$ cat src/rtl/param_serializer_pkg.sv
// Shared types and helpers for the parametrised parallel-to-serial converter.
package param_serializer_pkg;

    typedef enum logic {IDLE = 1'b0, SHIFT = 1'b1} state_t;

    // Length code 0 encodes a full-width word.
    function automatic int len_decode(input int mod, input int data_w);
        return (mod == 0) ? data_w : mod;
    endfunction

    function automatic logic is_legal(input int mod, input int min_len);
        return (mod == 0) || (mod >= min_len);
    endfunction

endpackage

$ cat src/rtl/ser_word_slot.sv
// Single-entry holding register for the word queued behind the active one.
module ser_word_slot #(
    parameter int DATA_W = 16,
    parameter int LEN_W  = 5
) (
    input  logic              clk_i,
    input  logic              rst_n_i,
    input  logic              push,
    input  logic              pop,
    input  logic [DATA_W-1:0] wr_data,
    input  logic [LEN_W-1:0]  wr_len,
    input  logic              wr_lsb_first,
    output logic [DATA_W-1:0] data,
    output logic [LEN_W-1:0]  len,
    output logic              lsb_first,
    output logic              valid,
    output logic              ready
);

    logic valid_next;

    assign valid_next = push || (valid && !pop);

    always_ff @(posedge clk_i or negedge rst_n_i) begin
        if (!rst_n_i) begin
            data      <= '0;
            len       <= '0;
            lsb_first <= 1'b0;
            valid     <= 1'b0;
            ready     <= 1'b1;
        end else begin
            if (push) begin
                data      <= wr_data;
                len       <= wr_len;
                lsb_first <= wr_lsb_first;
            end
            valid <= valid_next;
            ready <= !valid_next;
        end
    end

endmodule

$ cat src/rtl/param_serializer.sv
// Parallel-to-serial converter with variable length, bit order select,
// ready/valid on both sides and a one-word pending slot for gapless streaming.
module param_serializer
    import param_serializer_pkg::*;
#(
    parameter  int DATA_W  = 16,
    parameter  int MIN_LEN = 3,
    localparam int MOD_W   = $clog2(DATA_W)
) (
    input  logic              clk_i,
    input  logic              rst_n_i,
    input  logic [DATA_W-1:0] data_i,
    input  logic [MOD_W-1:0]  data_mod_i,
    input  logic              data_lsb_first_i,
    input  logic              data_val_i,
    output logic              data_ready_o,
    output logic              ser_data_o,
    output logic              ser_data_val_o,
    output logic              ser_last_o,
    input  logic              ser_ready_i,
    output logic              busy_o
);

    localparam int LEN_W = MOD_W + 1;

    state_t            state;
    logic [DATA_W-1:0] shreg;
    logic              lsb_q;
    logic [LEN_W-1:0]  bits_left;

    logic [LEN_W-1:0]  in_len;
    logic              in_legal;
    logic              take, accept, word_done, load_pend, load_new, push;

    logic [DATA_W-1:0] slot_data;
    logic [LEN_W-1:0]  slot_len;
    logic              slot_lsb, slot_valid;

    logic [DATA_W-1:0] src_data;
    logic [LEN_W-1:0]  src_len;
    logic              src_lsb, src_first;

    assign in_len   = LEN_W'(len_decode(int'(data_mod_i), DATA_W));
    assign in_legal = is_legal(int'(data_mod_i), MIN_LEN);

    assign take   = ser_data_val_o && ser_ready_i;
    assign accept = data_val_i && data_ready_o && in_legal;

    // The active path frees up at this edge; a waiting word (pending first,
    // else the one arriving now) goes straight to the output with no gap.
    assign word_done = (state == IDLE) || (take && bits_left == '0);
    assign load_pend = word_done && slot_valid;
    assign load_new  = word_done && !slot_valid && accept;
    assign push      = accept && !load_new;

    assign src_data  = slot_valid ? slot_data : data_i;
    assign src_len   = slot_valid ? slot_len  : in_len;
    assign src_lsb   = slot_valid ? slot_lsb  : data_lsb_first_i;
    assign src_first = src_lsb ? src_data[0] : src_data[DATA_W-1];

    ser_word_slot #(.DATA_W(DATA_W), .LEN_W(LEN_W)) u_slot (
        .clk_i       (clk_i),
        .rst_n_i     (rst_n_i),
        .push        (push),
        .pop         (load_pend),
        .wr_data     (data_i),
        .wr_len      (in_len),
        .wr_lsb_first(data_lsb_first_i),
        .data        (slot_data),
        .len         (slot_len),
        .lsb_first   (slot_lsb),
        .valid       (slot_valid),
        .ready       (data_ready_o)
    );

    // bits_left counts bits still in shreg, excluding the one on the output.
    always_ff @(posedge clk_i or negedge rst_n_i) begin
        if (!rst_n_i) begin
            state          <= IDLE;
            shreg          <= '0;
            lsb_q          <= 1'b0;
            bits_left      <= '0;
            ser_data_o     <= 1'b0;
            ser_data_val_o <= 1'b0;
            ser_last_o     <= 1'b0;
        end else if (load_pend || load_new) begin
            state          <= SHIFT;
            ser_data_o     <= src_first;
            ser_data_val_o <= 1'b1;
            ser_last_o     <= (src_len == LEN_W'(1));
            shreg          <= src_lsb ? (src_data >> 1) : (src_data << 1);
            lsb_q          <= src_lsb;
            bits_left      <= src_len - LEN_W'(1);
        end else if (take && bits_left != '0) begin
            ser_data_o <= lsb_q ? shreg[0] : shreg[DATA_W-1];
            ser_last_o <= (bits_left == LEN_W'(1));
            shreg      <= lsb_q ? (shreg >> 1) : (shreg << 1);
            bits_left  <= bits_left - LEN_W'(1);
        end else if (take) begin
            state          <= IDLE;
            ser_data_val_o <= 1'b0;
            ser_last_o     <= 1'b0;
        end
    end

    assign busy_o = (state == SHIFT) || slot_valid || ser_data_val_o;

endmodule

$ cat config.mk
export PLATFORM = ihp-sg13g2
export DESIGN_NAME = param_serializer
export DESIGN_NICKNAME = d
export VERILOG_FILES = /design/src/rtl/param_serializer_pkg.sv /design/src/rtl/ser_word_slot.sv /design/src/rtl/param_serializer.sv
export SDC_FILE = /design/constraint.sdc
export NUM_CORES = 1
export LEC_CHECK = 0
export CAP_MARGIN = 20
export CORE_MARGIN = 24
export CORE_UTILIZATION = 46
export CTS_CLUSTER_DIAMETER = 30
export DETAILED_ROUTE_END_ITERATION = 10
export DONT_BUFFER_PORTS = 1
export PLACE_DENSITY = 0.74
export SLEW_MARGIN = 15
export SYNTH_ARGS = -nofsm -noshare
export SYNTH_HDL_FRONTEND = slang
export SYNTH_HIERARCHICAL = 1
export SYNTH_SLANG_ARGS = --single-unit
$ cat constraint.sdc
create_clock -name clk_i -period 1.1 [get_ports clk_i]
set_input_delay 0.275 -clock clk_i [delete_from_list [all_inputs] [get_ports clk_i]]
set_output_delay 0.275 -clock clk_i [all_outputs]
set_load 0.02 [all_outputs]
Word level (Yosys, flattened, before mapping)
Cells that the tools add are included.
{"block": "classes", "n_addsub": 2, "reduce_logical": 27, "n_mux": 19, "order_cmp": 1, "n_bitwise": 1, "n_eq_ne": 3}
{"cell": "2-to-1 mux 16 bit", "n": 5}
{"cell": "2-to-1 mux 5 bit", "n": 4}
{"cell": "== test 5 x 1 -> 1 bit, second input constant", "n": 2}
{"cell": "logical AND 1 bit", "n": 10}
{"cell": "2-to-1 mux 1 bit", "n": 10}
{"cell": "subtractor 5 x 1 -> 5 bit, second input constant", "n": 2}
{"cell": "logical OR 1 bit", "n": 6}
{"cell": "zero test 5 bit", "n": 1}
{"cell": "nonzero test 5 bit", "n": 1}
{"cell": "greater-or-equal comparator 4 x 2 -> 1 bit, second input constant", "n": 1}
{"cell": "zero test 1 bit", "n": 4}
{"cell": "zero test 4 bit", "n": 1}
{"cell": "nonzero test 2 bit", "n": 2}
{"cell": "nonzero test 3 bit", "n": 1}
{"cell": "inequality test 2 bit, second input constant", "n": 1}
{"cell": "AND reduction 2 bit", "n": 1}
{"cell": "NOT 1 bit", "n": 1}
{"block": "word_totals", "output_inout_bits": 5, "elab_cells": 64, "input_bits": 25, "reg_bits": 49}

Depth between registers and ports, before layout
Gate-level depths: netlist of the first run.
{"block": "logic_depth", "word_depth": 9, "ltp_mapped": 8, "depth_no_buf": 6}

Cells and area by module
Netlist of the first run, hierarchy kept.
{"module": "param_serializer", "seq_area_each_um2": 1224.7, "cells_each": 296, "area_per_inst_um2": 4067.8, "instances": 1}
{"module": "ser_word_slot", "seq_area_each_um2": 1175.7, "cells_each": 53, "area_per_inst_um2": 1754.5, "instances": 1}

Least setup slack after synthesis of the first run
Ideal clock, no wire load.
{"block": "synth_timing", "kind": "reg2reg", "startpoint": "reg bits_left[2]", "endpoint": "reg u_slot.len[1]", "stages_incl_launch_ff": 8, "n_path_buf": 2, "setup_ns": 0.122, "slack_ns": -0.100, "synth_period_minus_slack_ns": 1.200, "arrival_time_ns": 1.078, "required_time_ns": 0.978, "cell_sequence": "dfrbpq_1 -> nor3_2 -> nand3_1 -> nand2_1 -> a221oi_1 -> buf_16 -> buf_16 -> mux2_1"}
{"block": "synth_between", "elab_chain_len": 7}
{"element": "start, declared", "line": "param_serializer.sv:29", "rtl": "logic [LEN_W-1:0] bits_left;"}
{"element": "start signal, assigned", "line": "param_serializer.sv:93", "rtl": "bits_left <= src_len - LEN_W'(1);"}
{"element": "start signal, assigned", "line": "param_serializer.sv:98", "rtl": "bits_left <= bits_left - LEN_W'(1);"}
{"element": "zero test 5 bit", "line": "param_serializer.sv:51", "rtl": "assign word_done = (state == IDLE) || (take && bits_left == '0);"}
{"element": "logical AND 1 bit", "line": "param_serializer.sv:51"}
{"element": "logical OR 1 bit", "line": "param_serializer.sv:51"}
{"element": "logical AND 1 bit (2 in a row)", "line": "param_serializer.sv:53", "rtl": "assign load_new = word_done && !slot_valid && accept;"}
{"element": "zero test 1 bit", "line": "param_serializer.sv:54", "rtl": "assign push = accept && !load_new;"}
{"element": "logical AND 1 bit", "line": "param_serializer.sv:54"}
{"element": "via push", "line": "param_serializer.sv:33", "rtl": "logic take, accept, word_done, load_pend, load_new, push;"}
{"element": "end signal, assigned", "line": "ser_word_slot.sv:34", "rtl": "len <= wr_len;"}
{"element": "end, declared", "line": "ser_word_slot.sv:14", "rtl": "output logic [LEN_W-1:0] len,"}
The timed path passes the listed nets, and every way through them passes these cells.
A chain may end at the register's enable or synchronous reset.

Worst setup path in the final report of the first run
{"block": "layout_timing", "startpoint": "reg bits_left[4]", "endpoint": "reg shreg[4]"}
{"block": "layout_between", "elab_chain_len": 7, "elab_cells_between_ends": 11, "classes_between": "mux: 1; reduce/logical: 10"}
{"element": "zero test 5 bit", "line": "param_serializer.sv:51"}
{"element": "logical AND 1 bit", "line": "param_serializer.sv:51"}
{"element": "logical OR 1 bit", "line": "param_serializer.sv:51"}
{"element": "logical AND 1 bit (2 in a row)", "line": "param_serializer.sv:53"}
{"element": "logical OR 1 bit", "line": "param_serializer.sv:86", "rtl": "end else if (load_pend || load_new) begin"}
{"element": "2-to-1 mux 16 bit / nonzero test 2 bit (equally long branches)"}
{"element": "end signal, assigned", "line": "param_serializer.sv:91", "rtl": "shreg <= src_lsb ? (src_data >> 1) : (src_data << 1);"}
{"element": "end signal, assigned", "line": "param_serializer.sv:97", "rtl": "shreg <= lsb_q ? (shreg >> 1) : (shreg << 1);"}
{"element": "end, declared", "line": "param_serializer.sv:27", "rtl": "logic [DATA_W-1:0] shreg;"}
Parallel ways exist; a longest one is shown, timed or not.

==> results of run 1 <==
## per-stage QoR
step | power, mW | setup slack (ns)
floorplan | 6.74 | -0.0726
global placement | 7.26 | -0.00693
detailed placement | 7.39 | -0.0292
CTS | 8.11 | -0.0114
global route | 8.95 | -0.105
finish | 8.43 | -0.0415
## sequential cells by signal, indices dropped and copies added (netlist names), 5 cells and up
name	count
bits_left	5
u_slot/data	16
u_slot/len	5
shreg	16
## worst max-delay path: stages (launching register included)
cell	delay (ns)
dfrbpq_2	0.19
nor3_2	0.11
nand3_1	0.14
buf_2	0.12
a21oi_2	0.13
buf_8	0.14
buf_8	0.08
nand2_2	0.05
o21ai_1	0.05
## per-layer routing
layer / GRT usage (%) / up-vias / wire, um
Metal5: 0 / - / 0
Metal4: 0 / 0 / 216
Metal1: - / 1351 / -
Metal2: 13.6 / 1115 / 5560
Metal3: 7.49 / 38 / 3850
## synth_stat cells (3+ instances only)
cell type  count  share of area [%]
inv_1          4               0.37
buf_1         12                1.5
a21oi_2        6                1.5
buf_2          5               0.78
xor2_1         4                1.0
mux2_2         7                2.4
buf_16         5                3.9
a22oi_1        3               0.56
a21oi_1       37                5.8
mux2_1        40                 12
nor2_1        10                1.2
o21ai_1       50                7.8
nand2_1       34                4.2
buf_8          3                1.2
nor4_1         3               0.56
nor3_1         4               0.62
dfrbpq_1      49                 41
nor2_2         4               0.75
nand2_2       15                2.8
nor2b_1       35                5.5
a21o_1         6                1.3
## worst min path at each step
stage / from / endpoint / slack, ns / cells past startpoint
global placement: shreg[0] / shreg[0] / 0.30 / 2
floorplan: shreg[0] / shreg[0] / 0.29 / 2
CTS: data_i[0] / u_slot/data[0] / 0.16 / 1
global route: data_i[0] / u_slot/data[0] / 0.13 / 1
finish: rst_n_i / shreg[9] / 0.15 / 0
detailed placement: shreg[0] / shreg[0] / 0.31 / 2
## final cells by class
class	count	area, um^2
Multi-Input combinational cell	270	2970
Clock inverter	7	38.1
Fill cell	687	5900
Clock buffer	9	131
Inverter	4	21.8
Timing Repair Buffer	65	838
Sequential cell	49	2410
## cells by family after synthesis
logic type,share of synthesized area [%]
AO/OA/AOI/OAI,17.2
XOR/XNOR,1.25
buffers and inverters,8.01
flip-flops,41.2
multiplexers,14.9
AND/OR/NAND/NOR,17.5
## power by group through the flow
stage	logic, mW	clock network (mW)	registers (mW)
finish	3.67	0.708	4.06
global route	4.03	0.795	4.13
CTS	3.33	0.727	4.05
detailed placement	3.30	0	4.09
global placement	3.19	0	4.07
floorplan	2.79	0	3.95
## what timing repair did
action	in CTS	in global routing
setup endpoints to repair	15	47
pin swaps	0	8
setup buffers	1	10
gates resized for setup	1	33
==> metrics.cfg, run 1 <==
[setup_path]
critPathRequiredTime_ns=1.20
crit_arrival_ns=1.24
reg2reg_depth=8
crit_fanout=8
rr_endpoint=shreg[4]
startpoint_type=register
worstReg2RegStart=bits_left[4]
crit_end=shreg[4]
path_class=register to register
end_kind=register
crit_start=bits_left[4]
r2r_slack_ns=-0.04

[pwr]
comb_power_share_pct=43.5
pwr-share-seq_pct=48.1
power_leakage_nw=414
powerDensity_mw_per_mm2=1320
p_switching_mw=2.45
power_frac_clock_pct=8.4
swShare_pct=29.0
intPower_mw=5.99
irDropWorstVdd_v=0.0108

[clock_network]
cts_tree=built
cts_buffers=9
clk_latency_ns=0.23
htreeDepth=3
clock-sinks=49
ctsHoldBuffers=0
clkSlewWorstSetupHoldPaths_ns=0.05
clk_path_buf_depth=2
cts-root-buf=buf_4

[route]
vias_per_cell=6.20
drc=0
num_vias=2504
dr.first_iter.drc_count=167
first_pass_iters=4
wl_mm=9.63
post_drt_wl_per_cell_um=23.8
ant_nets=0

[place]
io_buffer_count=0
routabilityCongestion=0.476
dpl-instance-area_mm2=0.00593
dpl.hpwl_mm=7.31
place_inst=377

[timing]
drv_fanout=0
fmax_ghz=0.876
period_minus_slack_ns=1.14
finalSetupTns_ns=-0.247
final.setup.worst_slack_ns=-0.0415
slew_headroom_pct=92.8
tightest_slew_ns=0.179
finalCritPeriodShare_pct=104
finalSetupViolations=16
holdWs_ns=0.151
drv_slew=0
rsz0062_at_grt=true
final.setup_skew_ns=0.00804
hold_violations=0

[global_route]
antenna_found_initial=0
grt_pass1_wl_mm=15.2
grt_max_degree=50
overflow=0
grt_pass1_vias=2498
track_usage_pct=5.11

[worst_hold_path]
hp-class=input pin to asynchronous set/reset pin

[yosys]
syn_nets=374
synth_cell_types=31
ys_warn_count=4
synth_area_per_cell_um2=16.7
ys_seq_area_share_pct=41.2
postSynthCellCount=349
ys_seq_elements=49
synth-main-ff-cell=dfrbpq_1
synth_area_mm2=0.00582

[outcome]
violations=negative setup slack
status=complete, but fails checks

[final_layout]
antenna_cells=0
final_area_mm2=0.00641
utilization_pct=52.1
instances_no_fill=404
fin_nets=424
area_growth_pct=10.1
drive_gt1_share_pct=19.8
final_cell_mix=o21ai_1, dfrbpq_1, mux2_1, a21oi_1
mostFrequentLayoutCell=o21ai_1

[floorplanning]
core.rowCount=29
fp.dieH_um=161
dieArea_mm2=0.0258
die_x_um=161
taps=0
ios=30
placeableCoreArea_mm2=0.0123
initial_core_util_pct=47.3

[flow_run]
drv_cap=0

Note: power is estimated with default switching activity, not from simulation.
==> run 2, diff against run 1 <==
--- a/config.mk
+++ b/config.mk
@@ -6,12 +6,14 @@
 export NUM_CORES = 1
 export LEC_CHECK = 0
 export CAP_MARGIN = 20
+export CELL_PAD_IN_SITES_DETAIL_PLACEMENT = 0
+export CELL_PAD_IN_SITES_GLOBAL_PLACEMENT = 1
 export CORE_MARGIN = 24
 export CORE_UTILIZATION = 46
 export CTS_CLUSTER_DIAMETER = 30
 export DETAILED_ROUTE_END_ITERATION = 10
 export DONT_BUFFER_PORTS = 1
-export PLACE_DENSITY = 0.74
+export PLACE_DENSITY_LB_ADDON = 0.1
 export SLEW_MARGIN = 15
 export SYNTH_ARGS = -nofsm -noshare
 export SYNTH_HDL_FRONTEND = slang
==> metrics.cfg, run 2 (synthesis results as in run 1) <==
[flow_run]
drv_cap=0  ; unchanged

[route]
vias_per_cell=6.07  ; was 6.20
first_pass_iters=4  ; unchanged
metal3RoutedLength_mm=4.52  ; was 3.85 mm
drc=0  ; unchanged
ant_nets=0  ; unchanged
wl_metal4_um=109  ; was 216 um
num_vias=2397  ; was 2504
post_drt_wl_per_cell_um=24.9  ; was 23.8 um
dr.first_iter.drc_count=114  ; was 167
wl_mm=9.82  ; was 9.63 mm
wl_metal2_mm=5.19  ; was 5.56 mm

[timing]
holdWs_ns=0.134  ; was 0.151 ns
final.setup_skew_ns=0.0111  ; was 0.00804 ns
hold_violations=0  ; unchanged
drv_slew=0  ; unchanged
drv_fanout=0  ; unchanged
finalCritPeriodShare_pct=97.8  ; was 104%
tightest_slew_ns=0.220  ; was 0.179 ns
finalSetupViolations=0  ; was 16
final.setup.worst_slack_ns=0.0241  ; was -0.0415 ns
slew_headroom_pct=91.2  ; was 92.8%
period_minus_slack_ns=1.08  ; was 1.14 ns
rsz0062_at_grt=true  ; unchanged
fmax_ghz=0.929  ; was 0.876 GHz

[floorplanning]
placeableCoreArea_mm2=0.0123  ; unchanged
taps=0  ; unchanged
ios=30  ; unchanged
core.rowCount=29  ; unchanged
fp.dieH_um=161  ; unchanged
die_x_um=161  ; unchanged
initial_core_util_pct=47.3  ; unchanged
dieArea_mm2=0.0258  ; unchanged

[clock_network]
cts-root-buf=buf_4  ; unchanged
clock-sinks=49  ; unchanged
cts_tree=built  ; unchanged
ctsHoldBuffers=0  ; unchanged
cts_buffers=9  ; unchanged
clkSlewWorstSetupHoldPaths_ns=0.05  ; about the same
clk_path_buf_depth=2  ; unchanged
clk_latency_ns=0.24  ; was 0.23 ns
htreeDepth=3  ; unchanged

[final_layout]
multi_input_area_mm2=0.00296  ; was 0.00297 mm^2
seq_area_mm2=0.00241  ; unchanged
antenna_cells=0  ; unchanged
n_fill_cell=735  ; was 687
fin_nets=415  ; was 424
area_growth_pct=6.86  ; was 10.1%
mostFrequentLayoutCell=o21ai_1  ; unchanged
final_area_mm2=0.00622  ; was 0.00641 mm^2
drive_gt1_share_pct=17.2  ; was 19.8%
reg.largest.list=shreg x16, u_slot/data x16  ; unchanged
final_cell_mix=o21ai_1, dfrbpq_1, mux2_1, a21oi_1, buf_1  ; was o21ai_1, dfrbpq_1, mux2_1, a21oi_1

[place]
routabilityCongestion=0.473  ; was 0.476
dpl-instance-area_mm2=0.00591  ; was 0.00593 mm^2
place_ws_ns=-0.0206  ; was -0.0292 ns
dpl.hpwl_mm=7.41  ; was 7.31 mm
io_buffer_count=0  ; unchanged

[pwr]
powerDensity_mw_per_mm2=1320  ; about the same
irDropWorstVdd_v=0.0141  ; was 0.0108 V
power_leakage_nw=412  ; was 414 nW

[global_route]
overflow=0  ; unchanged
track_usage_pct=5.38  ; was 5.11%
grt_max_degree=50  ; unchanged
grt_pass1_wl_mm=15.8  ; was 15.2 mm
grt_pass1_vias=2555  ; was 2498
antenna_found_initial=0  ; unchanged

[setup_path]
path_class=register to register  ; unchanged
startpoint_type=register  ; unchanged
crit_arrival_ns=1.19  ; was 1.24 ns
critPathRequiredTime_ns=1.22  ; was 1.20 ns
crit_fanout=7  ; was 8
end_kind=register  ; unchanged

[worst_hold_path]
hp-class=input pin to asynchronous set/reset pin  ; unchanged

[outcome]
status=finished clean  ; was complete, but fails checks

[run 2: changes by cell type in the layout (fill, tap and decap cells not counted), sizes merged]
cell and change:
buf -9
[run 2: worst paths after layout]
check / from / endpoint / slack, ns / depth (start not counted)
max: bits_left[3] / bits_left[3] / 0.02 / 6
min: rst_n_i / u_slot/data[9] / 0.13 / 0
max reg2reg: bits_left[3] / bits_left[3] / 0.02 / 6
min reg2reg: shreg[0] / shreg[0] / 0.33 / 2
max in group asynchronous: rst_n_i / ser_last_o / 0.91 / 0
min in group clk_i: data_i[7] / u_slot/data[7] / 0.16 / 1
[run 2: per-stage QoR]
stage	power, mW	util, %	cells	TNS [ns]
3_5_place_dp	7.39	48.0	376	-0.0986
6_report	8.23	50.5	395	0
5_1_grt	8.82	50.5	395	-1.90
4_1_cts	8.15	49.4	392	-0.0219
2_1_floorplan	6.74	-	349	-1.39
3_3_place_gp	7.36	48.0	376	-0.116
[run 2: repair_timing]
action                     CTS  global route
pin swaps                    1             5
setup buffers                0             3
resized for setup            3            15
setup endpoints to repair   11            48
[run 2: area by class of cell]
type | instances | share of cell area [%]
clock inverter | 7 | 0.612
clock buffer | 9 | 2.10
multi-input combinational | 270 | 47.6
sequential | 49 | 38.8
timing repair buffer | 56 | 10.6
inverter | 4 | 0.350
[run 2: layer usage]
| layer | track usage, % | part of all wire, % | vias to the layer above |
|---|---|---|---|
| Metal1 | - | - | 1334 |
| Metal5 | 0 | 0 | - |
| Metal4 | 0 | 1.1 | 0 |
| Metal2 | 13.2 | 53 | 1039 |
| Metal3 | 8.78 | 46 | 24 |
[run 2: worst max-delay path: stages (launching register included)]
cell	delay (ns)
dfrbpq_2	0.19
nor3_2	0.10
nand3_1	0.13
buf_2	0.11
a21oi_2	0.10
buf_4	0.15
mux2_2	0.18
[run 2: report_power, final]
group          switching [mW]  internal (mW)  total [mW]
Combinational            1.54           1.88        3.41
Clock                   0.424          0.321       0.746
Sequential              0.449           3.62        4.07
Total                    2.41           5.82        8.23
==> run 3, diff against run 2 <==
--- a/config.mk
+++ b/config.mk
@@ -9,7 +9,7 @@
 export CELL_PAD_IN_SITES_DETAIL_PLACEMENT = 0
 export CELL_PAD_IN_SITES_GLOBAL_PLACEMENT = 1
 export CORE_MARGIN = 24
-export CORE_UTILIZATION = 46
+export CORE_UTILIZATION = 35
 export CTS_CLUSTER_DIAMETER = 30
 export DETAILED_ROUTE_END_ITERATION = 10
 export DONT_BUFFER_PORTS = 1
==> metrics.cfg, run 3 (synthesis results as in run 1) <==
[pwr]
p_total_mw=8.28  ; was 8.23 mW
power_leakage_nw=645  ; was 412 nW
irDropWorstVdd_v=0.0103  ; was 0.0141 V
powerDensity_mw_per_mm2=1320  ; about the same

[global_route]
grt_max_degree=50  ; unchanged
track_usage_pct=4.69  ; was 5.38%
grt_pass1_vias=2591  ; was 2555
overflow=0  ; unchanged
grt_pass1_wl_mm=16.4  ; was 15.8 mm
antenna_found_initial=0  ; unchanged

[worst_hold_path]
hp-class=input pin to asynchronous set/reset pin  ; unchanged

[timing]
finalCritPeriodShare_pct=99.2  ; was 97.8%
drv_slew=0  ; unchanged
holdWs_ns=0.141  ; was 0.134 ns
tightest_slew_ns=0.227  ; was 0.220 ns
slew_headroom_pct=90.9  ; was 91.2%
period_minus_slack_ns=1.09  ; was 1.08 ns
final.setup_skew_ns=0.00597  ; was 0.0111 ns
fmax_ghz=0.916  ; was 0.929 GHz
final.setup.worst_slack_ns=0.00865  ; was 0.0241 ns
drv_fanout=0  ; unchanged
finalSetupTns_ns=0  ; unchanged
hold_violations=0  ; unchanged
finalSetupViolations=0  ; unchanged
rsz0062_at_grt=true  ; unchanged

[floorplanning]
initial_core_util_pct=36.3  ; was 47.3%
die_x_um=177  ; was 161 um
dieArea_mm2=0.0313  ; was 0.0258 mm^2
placeableCoreArea_mm2=0.0160  ; was 0.0123 mm^2
ios=30  ; unchanged
fp.dieH_um=177  ; was 161 um
core.rowCount=33  ; was 29
taps=0  ; unchanged

[clock_network]
ctsHoldBuffers=0  ; unchanged
clock-sinks=49  ; unchanged
htreeDepth=3  ; unchanged
clk_latency_ns=0.24  ; about the same
cts_buffers=9  ; unchanged
clkSlewWorstSetupHoldPaths_ns=0.05  ; about the same
clk_path_buf_depth=2  ; unchanged
cts_tree=built  ; unchanged
cts-root-buf=buf_4  ; unchanged

[route]
ant_nets=0  ; unchanged
dr.first_iter.drc_count=65  ; was 114
num_vias=2318  ; was 2397
post_drt_wl_per_cell_um=26.0  ; was 24.9 um
drc=0  ; unchanged
wl_mm=10.3  ; was 9.82 mm
first_pass_iters=4  ; unchanged
vias_per_cell=5.84  ; was 6.07

[setup_path]
startpoint_type=register  ; unchanged
critPathRequiredTime_ns=1.23  ; was 1.22 ns
r2r_slack_ns=0.009  ; was 0.02 ns
worstReg2RegStart=bits_left[3]  ; unchanged
crit_fanout=7  ; unchanged
end_kind=register  ; unchanged
reg2reg_depth=6  ; unchanged
crit_arrival_ns=1.22  ; was 1.19 ns
rr_endpoint=bits_left[3]  ; unchanged
path_class=register to register  ; unchanged

[final_layout]
fin_nets=417  ; was 415
instances_no_fill=397  ; was 395
seq_area_mm2=0.00241  ; about the same
reg.largest.list=shreg x16, u_slot/data x16  ; unchanged
multi_input_area_mm2=0.00296  ; about the same
mostFrequentLayoutCell=o21ai_1  ; unchanged
utilization_pct=39.0  ; was 50.5%
final_area_mm2=0.00626  ; was 0.00622 mm^2
drive_gt1_share_pct=18.1  ; was 17.2%
antenna_cells=0  ; unchanged
n_fill_cell=1027  ; was 735
area_growth_pct=7.51  ; was 6.86%
final_cell_mix=o21ai_1, dfrbpq_1, mux2_1, a21oi_1, buf_1  ; unchanged

[flow_run]
drv_cap=0  ; unchanged

[place]
place_ws_ns=-0.0486  ; was -0.0206 ns
dpl.hpwl_mm=7.90  ; was 7.41 mm
io_buffer_count=0  ; unchanged
dpl-instance-area_mm2=0.00597  ; was 0.00591 mm^2
routabilityCongestion=0.472  ; was 0.473
place_inst=378  ; was 376

[outcome]
status=finished clean  ; unchanged

[run 3: cell types whose count changed in the layout (fill, tap and decap cells not counted), sizes merged]
cell  delta
buf      +2
[run 3: repair_timing]
action,CTS,global route
setup buffers,1,3
setup endpoints to repair,26,47
pin swaps,2,6
resized for setup,4,13
[run 3: worst max path at each step]
stage                     slack, ns          endpoint  depth (start not counted)    startpoint
final                         0.009      bits_left[3]                          6  bits_left[3]
after global routing          -0.09          shreg[0]                          8  bits_left[3]
after CTS                     -0.02  u_slot/lsb_first                          7  bits_left[3]
after detailed placement      -0.05     u_slot/len[1]                          6   ser_ready_i
after global placement        -0.04  u_slot/lsb_first                          6   ser_ready_i
after floorplan               -0.07     u_slot/len[1]                          6   ser_ready_i
[run 3: final cells by class]
cell class	instances	area share (%)
clock buffer	9	2.09
clock inverter	7	0.609
inverter	4	0.348
multi-input combinational	270	47.4
sequential	49	38.5
timing repair buffer	58	11.1
[run 3: power by group]
part | internal (mW) | switching [mW] | total, mW
combinational | 1.91 | 1.57 | 3.48
sequential | 3.62 | 0.433 | 4.05
clock | 0.322 | 0.433 | 0.755
[run 3: metal layers]
| layer | up-vias | routed length, um | global-route usage, % |
|---|---|---|---|
| Metal1 | 1336 | - | - |
| Metal5 | - | 0 | 0 |
| Metal4 | 0 | 61 | 0 |
| Metal3 | 8 | 4860 | 8.17 |
| Metal2 | 974 | 5380 | 10.9 |
[run 3: critical path: stages, from the launching register on]
cell	delay, ns
dfrbpq_2	0.20
nor3_2	0.11
nand3_1	0.13
buf_2	0.12
a21oi_2	0.10
buf_4	0.15
mux2_2	0.18
